--- src/rtl/fetch_pkg.sv ---
// Shared definitions for the instruction fetch stage: FSM state encoding,
// the NOP substituted on a misaligned fetch, and register reset values.
package fetch_pkg;

    typedef enum logic [1:0] {
        REQ  = 2'd0,
        WAIT = 2'd1,
        HOLD = 2'd2,
        DROP = 2'd3
    } fetch_state_t;

    // addi x0, x0, 0
    localparam logic [31:0] NOP_INST = 32'h0000_0013;

    localparam fetch_state_t RST_STATE    = REQ;
    localparam logic [31:0]  RST_INST     = 32'h0000_0000;
    localparam logic [31:0]  RST_INST_PC  = 32'h0000_0000;
    localparam logic         RST_FAULT    = 1'b0;
    localparam logic [31:0]  RST_FETCH_PC = 32'h0000_0000;

endpackage

--- src/rtl/fetch_unit.sv ---
// Instruction fetch stage. Issues one memory request per PC, holds the
// returned word for decode, and stalls the PC register until decode takes
// it. A redirect flushes whatever fetch is in flight; a response that was
// already requested is drained in DROP so it cannot be mistaken for the
// response to the next request.
module fetch_unit #(
    parameter int              XLEN     = 32,
    parameter logic [XLEN-1:0] NOP_INST = XLEN'(fetch_pkg::NOP_INST)
) (
    input  logic            CLK,
    input  logic            RST,
    input  logic [XLEN-1:0] PC,
    input  logic            Redirect,
    output logic            imem_req_valid,
    output logic [XLEN-1:0] imem_req_addr,
    input  logic            imem_req_ready,
    input  logic            imem_rsp_valid,
    input  logic [XLEN-1:0] imem_rsp_data,
    output logic            inst_valid,
    output logic [XLEN-1:0] inst,
    output logic [XLEN-1:0] inst_pc,
    output logic            inst_fault,
    input  logic            inst_ready,
    output logic            PCStall
);
    import fetch_pkg::*;

    fetch_state_t    state_reg, state_next;
    logic [XLEN-1:0] fetch_pc_reg;
    logic [XLEN-1:0] inst_reg;
    logic [XLEN-1:0] inst_pc_reg;
    logic            inst_fault_reg;

    logic            misaligned;
    logic            latch_pc;
    logic            load_rsp;
    logic            load_nop;

    assign misaligned    = |PC[1:0];
    assign imem_req_addr = PC;
    assign inst          = inst_reg;
    assign inst_pc       = inst_pc_reg;
    assign inst_fault    = inst_fault_reg;

    // Next-state, handshake outputs and register load strobes.
    always_comb begin
        state_next     = state_reg;
        latch_pc       = 1'b0;
        load_rsp       = 1'b0;
        load_nop       = 1'b0;
        imem_req_valid = 1'b0;
        inst_valid     = 1'b0;
        PCStall        = 1'b1;

        case (state_reg)
            REQ: begin
                if (Redirect) begin
                    // PC is about to change; do not request the stale address.
                    state_next = REQ;
                end else if (misaligned) begin
                    load_nop   = 1'b1;
                    state_next = HOLD;
                end else begin
                    imem_req_valid = 1'b1;
                    if (imem_req_ready) begin
                        latch_pc   = 1'b1;
                        state_next = WAIT;
                    end
                end
            end
            WAIT: begin
                if (imem_rsp_valid) begin
                    if (Redirect) begin
                        state_next = REQ;
                    end else begin
                        load_rsp   = 1'b1;
                        state_next = HOLD;
                    end
                end else if (Redirect) begin
                    state_next = DROP;
                end
            end
            HOLD: begin
                if (Redirect) begin
                    state_next = REQ;
                end else begin
                    inst_valid = 1'b1;
                    if (inst_ready) begin
                        PCStall    = 1'b0;
                        state_next = REQ;
                    end
                end
            end
            DROP: begin
                // Orphaned response is swallowed; a redirect here changes nothing.
                if (imem_rsp_valid) begin
                    state_next = REQ;
                end
            end
            default: begin
                state_next = REQ;
            end
        endcase

        if (Redirect) begin
            PCStall = 1'b0;
        end

        // Reset dominates every output regardless of the current state.
        if (RST) begin
            imem_req_valid = 1'b0;
            inst_valid     = 1'b0;
            PCStall        = 1'b1;
        end
    end

    // State, captured request PC and the instruction output registers.
    always_ff @(posedge CLK) begin
        if (RST) begin
            state_reg      <= RST_STATE;
            fetch_pc_reg   <= XLEN'(RST_FETCH_PC);
            inst_reg       <= XLEN'(RST_INST);
            inst_pc_reg    <= XLEN'(RST_INST_PC);
            inst_fault_reg <= RST_FAULT;
        end else begin
            state_reg <= state_next;
            if (latch_pc) begin
                fetch_pc_reg <= PC;
            end
            if (load_nop) begin
                inst_reg       <= NOP_INST;
                inst_pc_reg    <= PC;
                inst_fault_reg <= 1'b1;
            end else if (load_rsp) begin
                inst_reg       <= imem_rsp_data;
                inst_pc_reg    <= fetch_pc_reg;
                inst_fault_reg <= 1'b0;
            end
        end
    end

endmodule

--- config.mk ---
export PLATFORM = asap7
export DESIGN_NAME = fetch_unit
export DESIGN_NICKNAME = d
export VERILOG_FILES = /design/src/rtl/fetch_pkg.sv /design/src/rtl/fetch_unit.sv
export SDC_FILE = /design/constraint.sdc
export NUM_CORES = 1
export LEC_CHECK = 0
export ABC_CLOCK_PERIOD_IN_PS = 330
export BUFFER_PORTS_ARGS = -buffer_cell BUFx2_ASAP7_75t_R
export CELL_PAD_IN_SITES_DETAIL_PLACEMENT = 1
export CELL_PAD_IN_SITES_GLOBAL_PLACEMENT = 2
export CORE_UTILIZATION = 34
export CORNER = BC
export DETAILED_ROUTE_END_ITERATION = 10
export HOLD_SLACK_MARGIN = 6.0
export PLACE_DENSITY_LB_ADDON = 0.2
export SLEW_MARGIN = 10
export SYNTH_ARGS = -nofsm -noshare
export SYNTH_HDL_FRONTEND = slang
export SYNTH_SLANG_ARGS = --single-unit
--- constraint.sdc ---
# times in ps, capacitances in fF
create_clock -name CLK -period 330 [get_ports CLK]
set_clock_uncertainty 10 [all_clocks]
set_input_delay 33 -clock CLK [delete_from_list [all_inputs] [get_ports CLK]]
set_output_delay 33 -clock CLK [all_outputs]
set_load 2 [all_outputs]
==> metrics.md, run 1 <==
| Metric | Value |
|---|---|
| Crit path largest cell delay | `64 ps` |
| Postcts setup bufs | `0` |
| Total number of vias | `~5.3k` |
| Worst min path class | `input pin to register` |
| Final setup fails | `0` |
| Simple-gate share of the synthesized area | `between 10% and 20%` |
| Maximum clock frequency | `roughly 3800 MHz` |
| # port buffers | `roughly 170` |
| Die area | `around 260 um^2` |
| Routed length on M4 | `around 110 um` |
| Gpl congestion | `approximately 0.56` |
| Layout net count | `810` |
| CP Capture Type | `register` |
| Slew HR | `between 40% and 50%` |
| Top Family by Delay on Critical Path | `simple AND/OR/NAND/NOR gates` |
| Root Driver | `BUFx4` |
| WL/cell | `roughly 1.9 um` |
| Mapped Cells | `531` |
| Buffers & Inverters on Critical Path | `1` |
| PD cells | `~11000 nW/um^2` |
| Worst slack, placed | `around 85 ps` |
| Endpoints failing hold | `0` |
| Fraction of layout cells with a size suffix above 1 | `52.6%` |
| Worst path slowest cell | `DFFHQNx1` |
| FF-to-FF path depth | `5` |
| Vias/cell | `just over 6` |
| First-pass GRT wire length | `~2600 um` |
| CTS tree | `done` |
| Largest net degree at the start of global routing | `68` |
| Floorplan row count | `51` |
| Critical path type | `register to register` |
| Arr. time, crit path | `between 200 and 300 ps` |
| P_leak | `53.7 nW` |
| Max-cap violation count | `0` |
| Initial drt markers | `around 110` |
| Core area | `about 190 um^2` |
| Register area share after synthesis | `a little over two fifths` |
| M3 routed WL | `737 um` |
| Synth Register Bits | `99` |
| Crit path max fanout | `35` |
| Worst path depth | `5` |
| Final Cell Area | `~86 um^2` |
| Total gr overflow | `0` |
| Final Non-Filler Cells | `between 800 and 900` |
| Clock Latency Late Sink | `~48 ps` |
| Max-slew violations | `0` |
| M2 Wirelength | `702 um` |
| Final WL | `about 1600 um` |
| R2R Setup Slk | `between 60 and 70 ps` |
| RSZ-0062 raised after global routing | `false` |
| Top-area cell type share of the netlist area | `a little over two fifths` |
| Area contributors post-synth | `DFFHQNx1 (43%), OA211x2 (11%), INVx1 (6.7%), AOI22x1 (6.5%), BUFx2 (5.5%)` |
| Post-Place Cells | `about 740` |
| Fin util | `44.4%` |
| Tightest Pin Transition | `about 180 ps` |
| Tcrit/Tclk final | `roughly four fifths` |
| CTS Buffer Depth | `2` |
| Critical Path RT | `356 ps` |
| Fin crit period | `between 200 and 300 ps` |
| Xor/xnor cell area share of the yosys netlist | `0%` |
| Hold depth | `3` |
| Warnings from Yosys | `1` |
| ANT cells | `0` |
| Die Wd | `16.1 um` |
| Type of origin of the critical path | `register` |
| Adder-cell share of the synthesized area | `0%` |
| Crit-path cells | `NOR2x1 -> AND2x2 -> BUFx3 -> OR3x1 -> AOI21x1` |
| H-Tree Depth | `3` |
| Initial Util | `between 30% and 40%` |
| Clock sinks | `slightly below 100` |
| I/O Pins | `170` |
| Setup total negative slack | `0 ps` |
| Vias in the first global route | `5224` |
| 1st-pass router iterations | `4` |
| Average size of a mapped cell | `0.127 um^2` |
| DP Area | `~77 um^2` |
| Tot GR Track Use | `under 10%` |
| Mapped Area | `67.5 um^2` |
| Compound-Gate Fraction of Synth Area | `around a quarter` |
| Yosys cell types | `27` |
| Reg clk slew, reported paths | `21 ps` |
| Fin worst setup slack | `69.2 ps` |
| Peak supply drop | `between 3 and 4 mV` |
| CTS Buf Count | `9` |
| DP Wirelength | `about 1100 um` |
| Status | `finished clean` |
| Area leader, netlist | `DFFHQNx1` |
| Die height | `16.1 um` |
| Area Growth Syn to Fin | `27.4%` |
| Post-DRT Antenna Nets | `0` |
| # DRC | `0` |
| Post-Syn Nets | `around 600` |
| Main combinational cell family by area after synthesis | `compound AO/OA/AOI/OAI gates` |
[synthesized netlist by cell type, drive strengths merged]
cell	count
AND2	3
AND3	1
AND4	4
AO21	6
AOI21	31
AOI211	2
AOI22	30
BUF	73
DFFHQN	99
INV	104
NAND2	33
NOR2	7
OA211	62
OA22	1
OA222	1
OA31	2
OAI21	2
OR2	31
OR3	38
OR4	1
[per-stage QoR]
step | total power (W) | hold WS, ps
6_report | 0.000961 | 7.94
5_1_grt | 0.000989 | 5.82
4_1_cts | 0.000962 | 6.14
3_5_place_dp | 0.000665 | 27.9
3_3_place_gp | 0.000664 | 27.0
2_1_floorplan | 0.000621 | 24.9
[worst paths after layout]
check / end / start
worst max register to register: inst_pc[30] / state_reg[0]
worst min-delay path: fetch_pc_reg[30] / PC[30]
worst max-delay path: inst_pc[30] / state_reg[0]
worst min register to register: fetch_pc_reg[1] / fetch_pc_reg[1]
[routing by layer]
metal / track usage (%) / share of wire, % / up-vias
M4: 2.62 / 6.6 / 93
M5: 2.88 / 5.0 / 2
M7: 0 / 0 / -
M3: 14.2 / 45 / 243
M2: 17.5 / 43 / 2798
M6: 0 / 0.18 / 0
M1: - / - / 2123
[placed cells by master (no fill, tap or decap), drive strengths merged]
master,n
AOI22,30
OA22,1
AO21,6
OA31,2
AOI211,2
INV,106
AND4,4
NOR2,7
AOI21,31
OR2,31
AND3,1
OR4,1
NAND2,33
OAI21,2
OA222,1
AND2,3
OR3,38
OA211,62
DFFHQN,99
BUF,285
[final cells by class]
| type | count | area, um^2 |
|---|---|---|
| Fill cell | 1316 | 107 |
| Timing Repair Buffer | 271 | 20.0 |
| Multi-Input combinational cell | 255 | 27.6 |
| Tap cell | 102 | 2.97 |
| Clock buffer | 14 | 1.74 |
| Clock inverter | 2 | 0.175 |
| Inverter | 104 | 4.56 |
| Sequential cell | 99 | 28.9 |
[report_power, final]
| group | internal (W) | leakage, nW | switching, W | total (W) |
|---|---|---|---|---|
| Clock | 0.000132 | 1.53 | 0.000158 | 0.000290 |
| Sequential | 0.000476 | 16.2 | 0.0000121 | 0.000488 |
| Combinational | 0.0000915 | 35.9 | 0.0000915 | 0.000183 |
| Total | 0.000699 | 53.7 | 0.000262 | 0.000961 |
[timing repair]
action,4_1_cts,5_1_grt
gates resized for setup,0,0
hold endpoints to repair,66,19
hold buffers,76,19
[cell families after synthesis]
family	Yosys count
compound gates	137
buf+inv	177
flops	99
simple gates	118
[tightest hold or removal path, cell delays in order]
cell and delay (ps):
BUFx2 10, BUFx2 14, OA211x2 22
Note: power is estimated with default switching activity, not from simulation.
==> inputs of run 2 (changes only) <==
Settings changed: ABC_AREA from default to 1, ABC_CLOCK_PERIOD_IN_PS 330 to 232, CORE_UTILIZATION 34 to 29.
Clock period 330 ps to 232 ps, I/O delays scaled along.
==> run 2 against run 1 <==
- utilization shrank 4.9 points
- global-route usage shrank 0.27 points
- clock power grew 78%
- via count grew 16%
- clock-buffer cell count grew 2
- synthesized cell count grew 23%
- fmax grew 18%
==> metrics.md, run 2 <==
| Metric | Value |
|---|---|
| Status | `finished clean` |
| Crit path max fanout | `10` |
| H-Tree Depth | `3` |
| Top-count cell post-synth | `INVx1` |
| Tot GR Track Use | `around 7.3%` |
| Switching Fraction | `28.1%` |
| # port buffers | `between 150 and 200` |
| Yosys cell types | `21` |
| Clock Latency Late Sink | `roughly 51 ps` |
| Register area share after synthesis | `~38%` |
| CTS tree | `done` |
| Largest net degree at the start of global routing | `60` |
| Clock sinks | `approximately 100` |
| Worst min path class | `input pin to register` |
| Fraction of layout cells with a size suffix above 1 | `about 47%` |
| Gpl congestion | `about 0.54` |
| FF-to-FF End | `inst_pc[10]` |
| Critical Path RT | `265 ps` |
| Tcrit/Tclk final | `95.4%` |
| # DRC | `0` |
| Reg clk slew, reported paths | `roughly 22 ps` |
| Max-cap violation count | `0` |
| Max-slew violations | `0` |
| Primary FF master, synth | `DFFHQNx1` |
| Area leader, netlist | `DFFHQNx1` |
| Post-DRT Antenna Nets | `0` |
| First-pass GRT wire length | `around 3100 um` |
| WHS Endpoint | `inst[13]` |
| WL/cell | `1.85 um` |
| Peak supply drop | `3.69 mV` |
| Core area | `between 200 and 300 um^2` |
| Final Non-Filler Cells | `1054` |
| Critical path type | `register to register` |
| Floorplan row count | `approximately 60` |
| Fin crit period | `~220 ps` |
| Post-Syn Nets | `724` |
| P_leak | `roughly 64 nW` |
| Final setup fails | `0` |
| ANT cells | `0` |
| Type of origin of the critical path | `register` |
| PD cells | `around 16000 nW/um^2` |
| Total number of vias | `between 6k and 7k` |
| Initial drt markers | `80` |
| Seq pwr share | `between 40% and 50%` |
| Hold Slack | `8.80 ps` |
| Layout net count | `between 1k and 1.5k` |
| R2r startpoint | `state_reg[1]` |
| Warnings from Yosys | `1` |
| Area Growth Syn to Fin | `33.7%` |
| RSZ-0062 raised after global routing | `false` |
| Final WL | `1960 um` |
| Vias/cell | `between 5 and 6` |
| Tightest Pin Transition | `89.8 ps` |
| Most common cell after layout, fill and taps aside | `BUFx2` |
| Pint | `0.00115 W` |
| Crit-path cells | `INVx3 -> NOR2x2 -> NAND2x2 -> INVx3 -> NOR2x2 -> BUFx3 -> NAND2x1 -> AOI21x1 -> BUFx2` |
| CP Capture Type | `register` |
| Mapped Area | `between 70 and 80 um^2` |
| CTS Buf Count | `9` |
| CTS Buffer Depth | `2` |
| Slew HR | `between 70% and 80%` |
| FF-to-FF path depth | `9` |
| Root Driver | `BUFx4` |
| Post-Place Cells | `slightly below 900` |
| Die Wd | `18.2 um` |
| Hold depth | `5` |
| Total gr overflow | `0` |
| Crit path largest cell delay | `around 56 ps` |
| Die area | `332 um^2` |
| Hold Path Origin | `imem_rsp_data[13]` |
| Top-area cell type share of the netlist area | `37.8%` |
| Area contributors post-synth | `DFFHQNx1 (38%), NAND2x1 (9.6%), OAI21x1 (9.3%), AND2x2 (6.9%), INVx1 (6.0%)` |
| Setup total negative slack | `0 ps` |
| Most frequent cells in the layout | `BUFx2 (313), INVx1 (103), DFFHQNx1 (97)` |
| Vias in the first global route | `~6.5k` |
| Maximum clock frequency | `approximately 4500 MHz` |
| Initial Util | `~30%` |
| Leading cell types by count after synthesis | `INVx1 (105), DFFHQNx1 (99), NAND2x1 (84)` |
| DP Wirelength | `~1400 um` |
| Endpoints failing hold | `0` |
| R2R Setup Slk | `~11 ps` |
| Synth Register Bits | `~100` |
| FFs w/ async S/R, synth | `0%` |
| Psw | `between 0.0004 and 0.0005 W` |
| Average size of a mapped cell | `roughly 0.12 um^2` |
| Arr. time, crit path | `~250 ps` |
| I/O Pins | `170` |
| Mapped Cells | `~650` |
| Power share of the combinational group | `24.3%` |
| Clock share of power | `~32%` |
| Die height | `18.2 um` |
| Worst path slowest cell | `DFFHQNx2` |
| 1st-pass router iterations | `3` |
run 2: cell types whose count changed after synthesis, sizes merged, moves of 7 or more:
cell	previous run	this run
OA21	0	7
AND2	3	60
OR2	31	0
OAI21	2	61
NOR2	7	43
AO21	6	34
NAND2	33	87
AND3	1	33
OA211	62	0
OR3	38	0
AOI22	30	6
run 2: power by group through the flow:
| stage | Clock [W] | Combinational [W] | Sequential [W] |
|---|---|---|---|
| 6_report | 0.000516 | 0.000388 | 0.000695 |
| 5_1_grt | 0.000544 | 0.000410 | 0.000696 |
| 4_1_cts | 0.000526 | 0.000390 | 0.000695 |
| 3_5_place_dp | 0 | 0.000335 | 0.000721 |
| 3_3_place_gp | 0 | 0.000333 | 0.000721 |
| 2_1_floorplan | 0 | 0.000246 | 0.000718 |
run 2: cells by family after synthesis:
kind of cell	share of synthesized area, %
DFF	37.8
AOI/OAI and AO/OA	20.5
and+or+nand+nor	27.8
buffers and inverters	14.0
run 2: worst max path at each step:
stage | to | slack (ps) | start
2_1_floorplan | inst[0] | 45 | state_reg[1]
3_3_place_gp | inst_pc[8] | 23 | state_reg[1]
3_5_place_dp | inst_pc[4] | 19 | state_reg[1]
4_1_cts | PCStall | 1 | state_reg[0]
5_1_grt | PCStall | 2 | state_reg[0]
6_report | inst_pc[10] | 11 | state_reg[1]
run 2: timing repair:
action                                  in CTS  in global routing
endpoints found under the setup margin       2                  4
hold buffers                               142                  1
gates resized for setup                      1                  2
hold endpoints to repair                    99                  1
setup buffers                                1                  2
run 2: critical path, delay by kind of cell, from the launching register on:
family,cells,cell delay (ps)
flip-flops,1,56
AND/OR/NAND/NOR,4,61
AO/OA/AOI/OAI,1,8
buffers and inverters,4,74
run 2: per-layer routing:
layer / GRT usage (%) / vias to the layer above / wire, um
M5: 2.12 / 0 / 86
M6: 0 / 0 / 0
M3: 15.3 / 258 / 952
M2: 15.8 / 3192 / 785
M7: 0 / - / 0
M4: 2.35 / 110 / 130
M1: - / 2530 / -
run 2: stage by stage:
stage	cell area, um^2	setup slack [ps]	util (%)	power (W)
6_report	102	10.6	39.6	0.00160
5_1_grt	102	2.09	39.6	0.00165
2_1_floorplan	76.4	44.8	-	0.000964
3_5_place_dp	88.9	19.5	34.4	0.00106
3_3_place_gp	88.9	22.7	34.4	0.00105
4_1_cts	102	1.17	39.5	0.00161
run 2: final cells by class:
| cell class | instances | area (um^2) |
|---|---|---|
| flip-flops and latches | 99 | 28.9 |
| inverters | 108 | 4.84 |
| multi-input cells | 374 | 36.9 |
| fillers | 1734 | 156 |
| well taps | 118 | 3.44 |
| repair buffers | 339 | 25.5 |
| clock buffers | 16 | 2.57 |
==> inputs of run 3 (changes only) <==
Settings changed: PLACE_DENSITY from default to 0.82, PLACE_DENSITY_LB_ADDON 0.2 to default.
==> run 3 against run 2 <==
- power is 2.9% lower
- non-clock buffer count is 8 lower
- wire length is 6.2% lower
- final cell count is 0.76% lower
- via count is 1.4% lower
- sequential share of layout area is 0.23 points higher
- combinational power is 2% lower
- critical path type is now register to output pin
- critical endpoint is now PCStall
- largest cell class unchanged
==> metrics.md, run 3 (synthesized netlist as in run 2, its figures left out) <==
| Metric | Value |
|---|---|
| Final setup fails | `0` |
| Root Driver | `BUFx4` |
| Psw | `between 0.0004 and 0.0005 W` |
| Crit path max fanout | `4` |
| Seq pwr share | `between 40% and 50%` |
| CTS Buf Count | `9` |
| PD cells | `15300 nW/um^2` |
| Clock share of power | `a little under a third` |
| Critical path type | `register to output pin` |
| DP Wirelength | `~1300 um` |
| Switching Fraction | `28.5%` |
| Hold Path Origin | `RST` |
| Die Wd | `18.2 um` |
| Tot GR Track Use | `approximately 6.8%` |
| Fin util | `between 30% and 40%` |
| CTS tree | `done` |
| Reg clk slew, reported paths | `between 20 and 25 ps` |
| # port buffers | `around 170` |
| Endpoints failing hold | `0` |
| Vias/cell | `roughly 5.7` |
| Largest net degree at the start of global routing | `40` |
| # DRC | `0` |
| Fraction of layout cells with a size suffix above 1 | `46.1%` |
| Type of origin of the critical path | `register` |
| Total gr overflow | `0` |
| 1st-pass router iterations | `3` |
| Total number of vias | `between 6k and 7k` |
| Status | `finished clean` |
| Gpl congestion | `approximately 0.50` |
| R2R Setup Slk | `between 20 and 30 ps` |
| Most common cell after layout, fill and taps aside | `BUFx2` |
| Hold Slack | `between 7 and 8 ps` |
| Post-DRT Antenna Nets | `0` |
| Core area | `258 um^2` |
| Fin crit period | `about 220 ps` |
| WL/cell | `about 1.8 um` |
| Die area | `between 300 and 400 um^2` |
| Die height | `between 15 and 20 um` |
| Fin worst setup slack | `around 10 ps` |
| First-pass GRT wire length | `about 2900 um` |
| I/O Pins | `170` |
| Tcrit/Tclk final | `between 90% and 100%` |
| Crit path launch | `state_reg[1]` |
| Vias in the first global route | `6165` |
| Power share of the combinational group | `between 20% and 30%` |
| H-Tree Depth | `3` |
| Arr. time, crit path | `approximately 190 ps` |
| Most frequent cells in the layout | `BUFx2 (314), INVx1 (103), DFFHQNx1 (98)` |
| Area Growth Syn to Fin | `32.5%` |
| Pint | `0.00111 W` |
| Initial Util | `just under 30%` |
| Layout net count | `around 990` |
| Initial drt markers | `74` |
| RSZ-0062 raised after global routing | `false` |
| Max-cap violation count | `0` |
| R2r startpoint | `state_reg[1]` |
| Total power | `between 0.0015 and 0.002 W` |
| Peak supply drop | `approximately 4.4 mV` |
| CTS Buffer Depth | `2` |
| CP Capture Type | `output pin` |
| Maximum clock frequency | `~4500 MHz` |
| Fillers | `approximately 1.7k` |
| Worst slack, placed | `just under 30 ps` |
| Final WL | `1830 um` |
| ANT cells | `0` |
| Clock Latency Late Sink | `~50 ps` |
| P_leak | `approximately 63 nW` |
| Worst min path class | `input pin to register` |
| Tightest Pin Transition | `just under 80 ps` |
| Setup total negative slack | `0 ps` |
| Slew HR | `between 70 and 80%` |
| Floorplan row count | `slightly below 60` |
| Critical Path RT | `between 150 and 200 ps` |
| Max-slew violations | `0` |
| Clock sinks | `99` |
-- run 3: cell type report --
class | instances | area (um^2) | area share, %
inverter | 108 | 4.84 | 4.78
multi-input combinational | 374 | 36.9 | 36.4
sequential | 99 | 28.9 | 28.5
tap | 118 | 3.44 | 3.40
timing repair buffer | 331 | 24.9 | 24.6
clock buffer | 15 | 2.25 | 2.22
clock inverter | 1 | 0.0729 | 0.0720
-- run 3: critical path: stages (launching register included) --
cell	delay (ps)
DFFHQNx1	54
BUFx3	24
NOR2x1	15
AO21x1	20
NAND2x1	8
BUFx2	19
-- run 3: metrics by stage --
step           instance area [um^2]  std cells
6_report                        101       1046
5_1_grt                         101       1046
3_3_place_gp                   88.4        885
3_5_place_dp                   88.4        885
2_1_floorplan                  76.4        654
4_1_cts                         101       1039
-- run 3: power groups by stage --
stage | logic, W | clock network, W | registers [W]
after floorplan | 0.000246 | 0 | 0.000718
after global placement | 0.000328 | 0 | 0.000720
after detailed placement | 0.000329 | 0 | 0.000721
after CTS | 0.000382 | 0.000488 | 0.000694
after global routing | 0.000403 | 0.000505 | 0.000696
final | 0.000382 | 0.000477 | 0.000694
-- run 3: what timing repair did --
action                                 CTS  global route
setup endpoints to repair                2             1
hold buffers                           137             7
setup buffers                            1             0
gates cloned                             0             0
gates resized for setup                  1             1
endpoints found under the hold margin   96             7
-- run 3: path summary, 6_finish.rpt --
| path | endpoint | cells past startpoint |
|---|---|---|
| worst max-delay path | PCStall | 5 |
| worst min-delay path | inst_pc[23] | 4 |
| worst min register to register | fetch_pc_reg[0] | 2 |
| worst max register to register | inst_pc[17] | 9 |
-- run 3: routing by layer --
metal / wire length (um) / global-route usage, % / vias to the layer above
M7: 0 / 0 / -
M6: 0 / 0 / 0
M5: 89 / 2.04 / 0
M4: 125 / 2.23 / 111
M3: 880 / 13.9 / 235
M2: 737 / 14.8 / 3146
M1: - / - / 2514
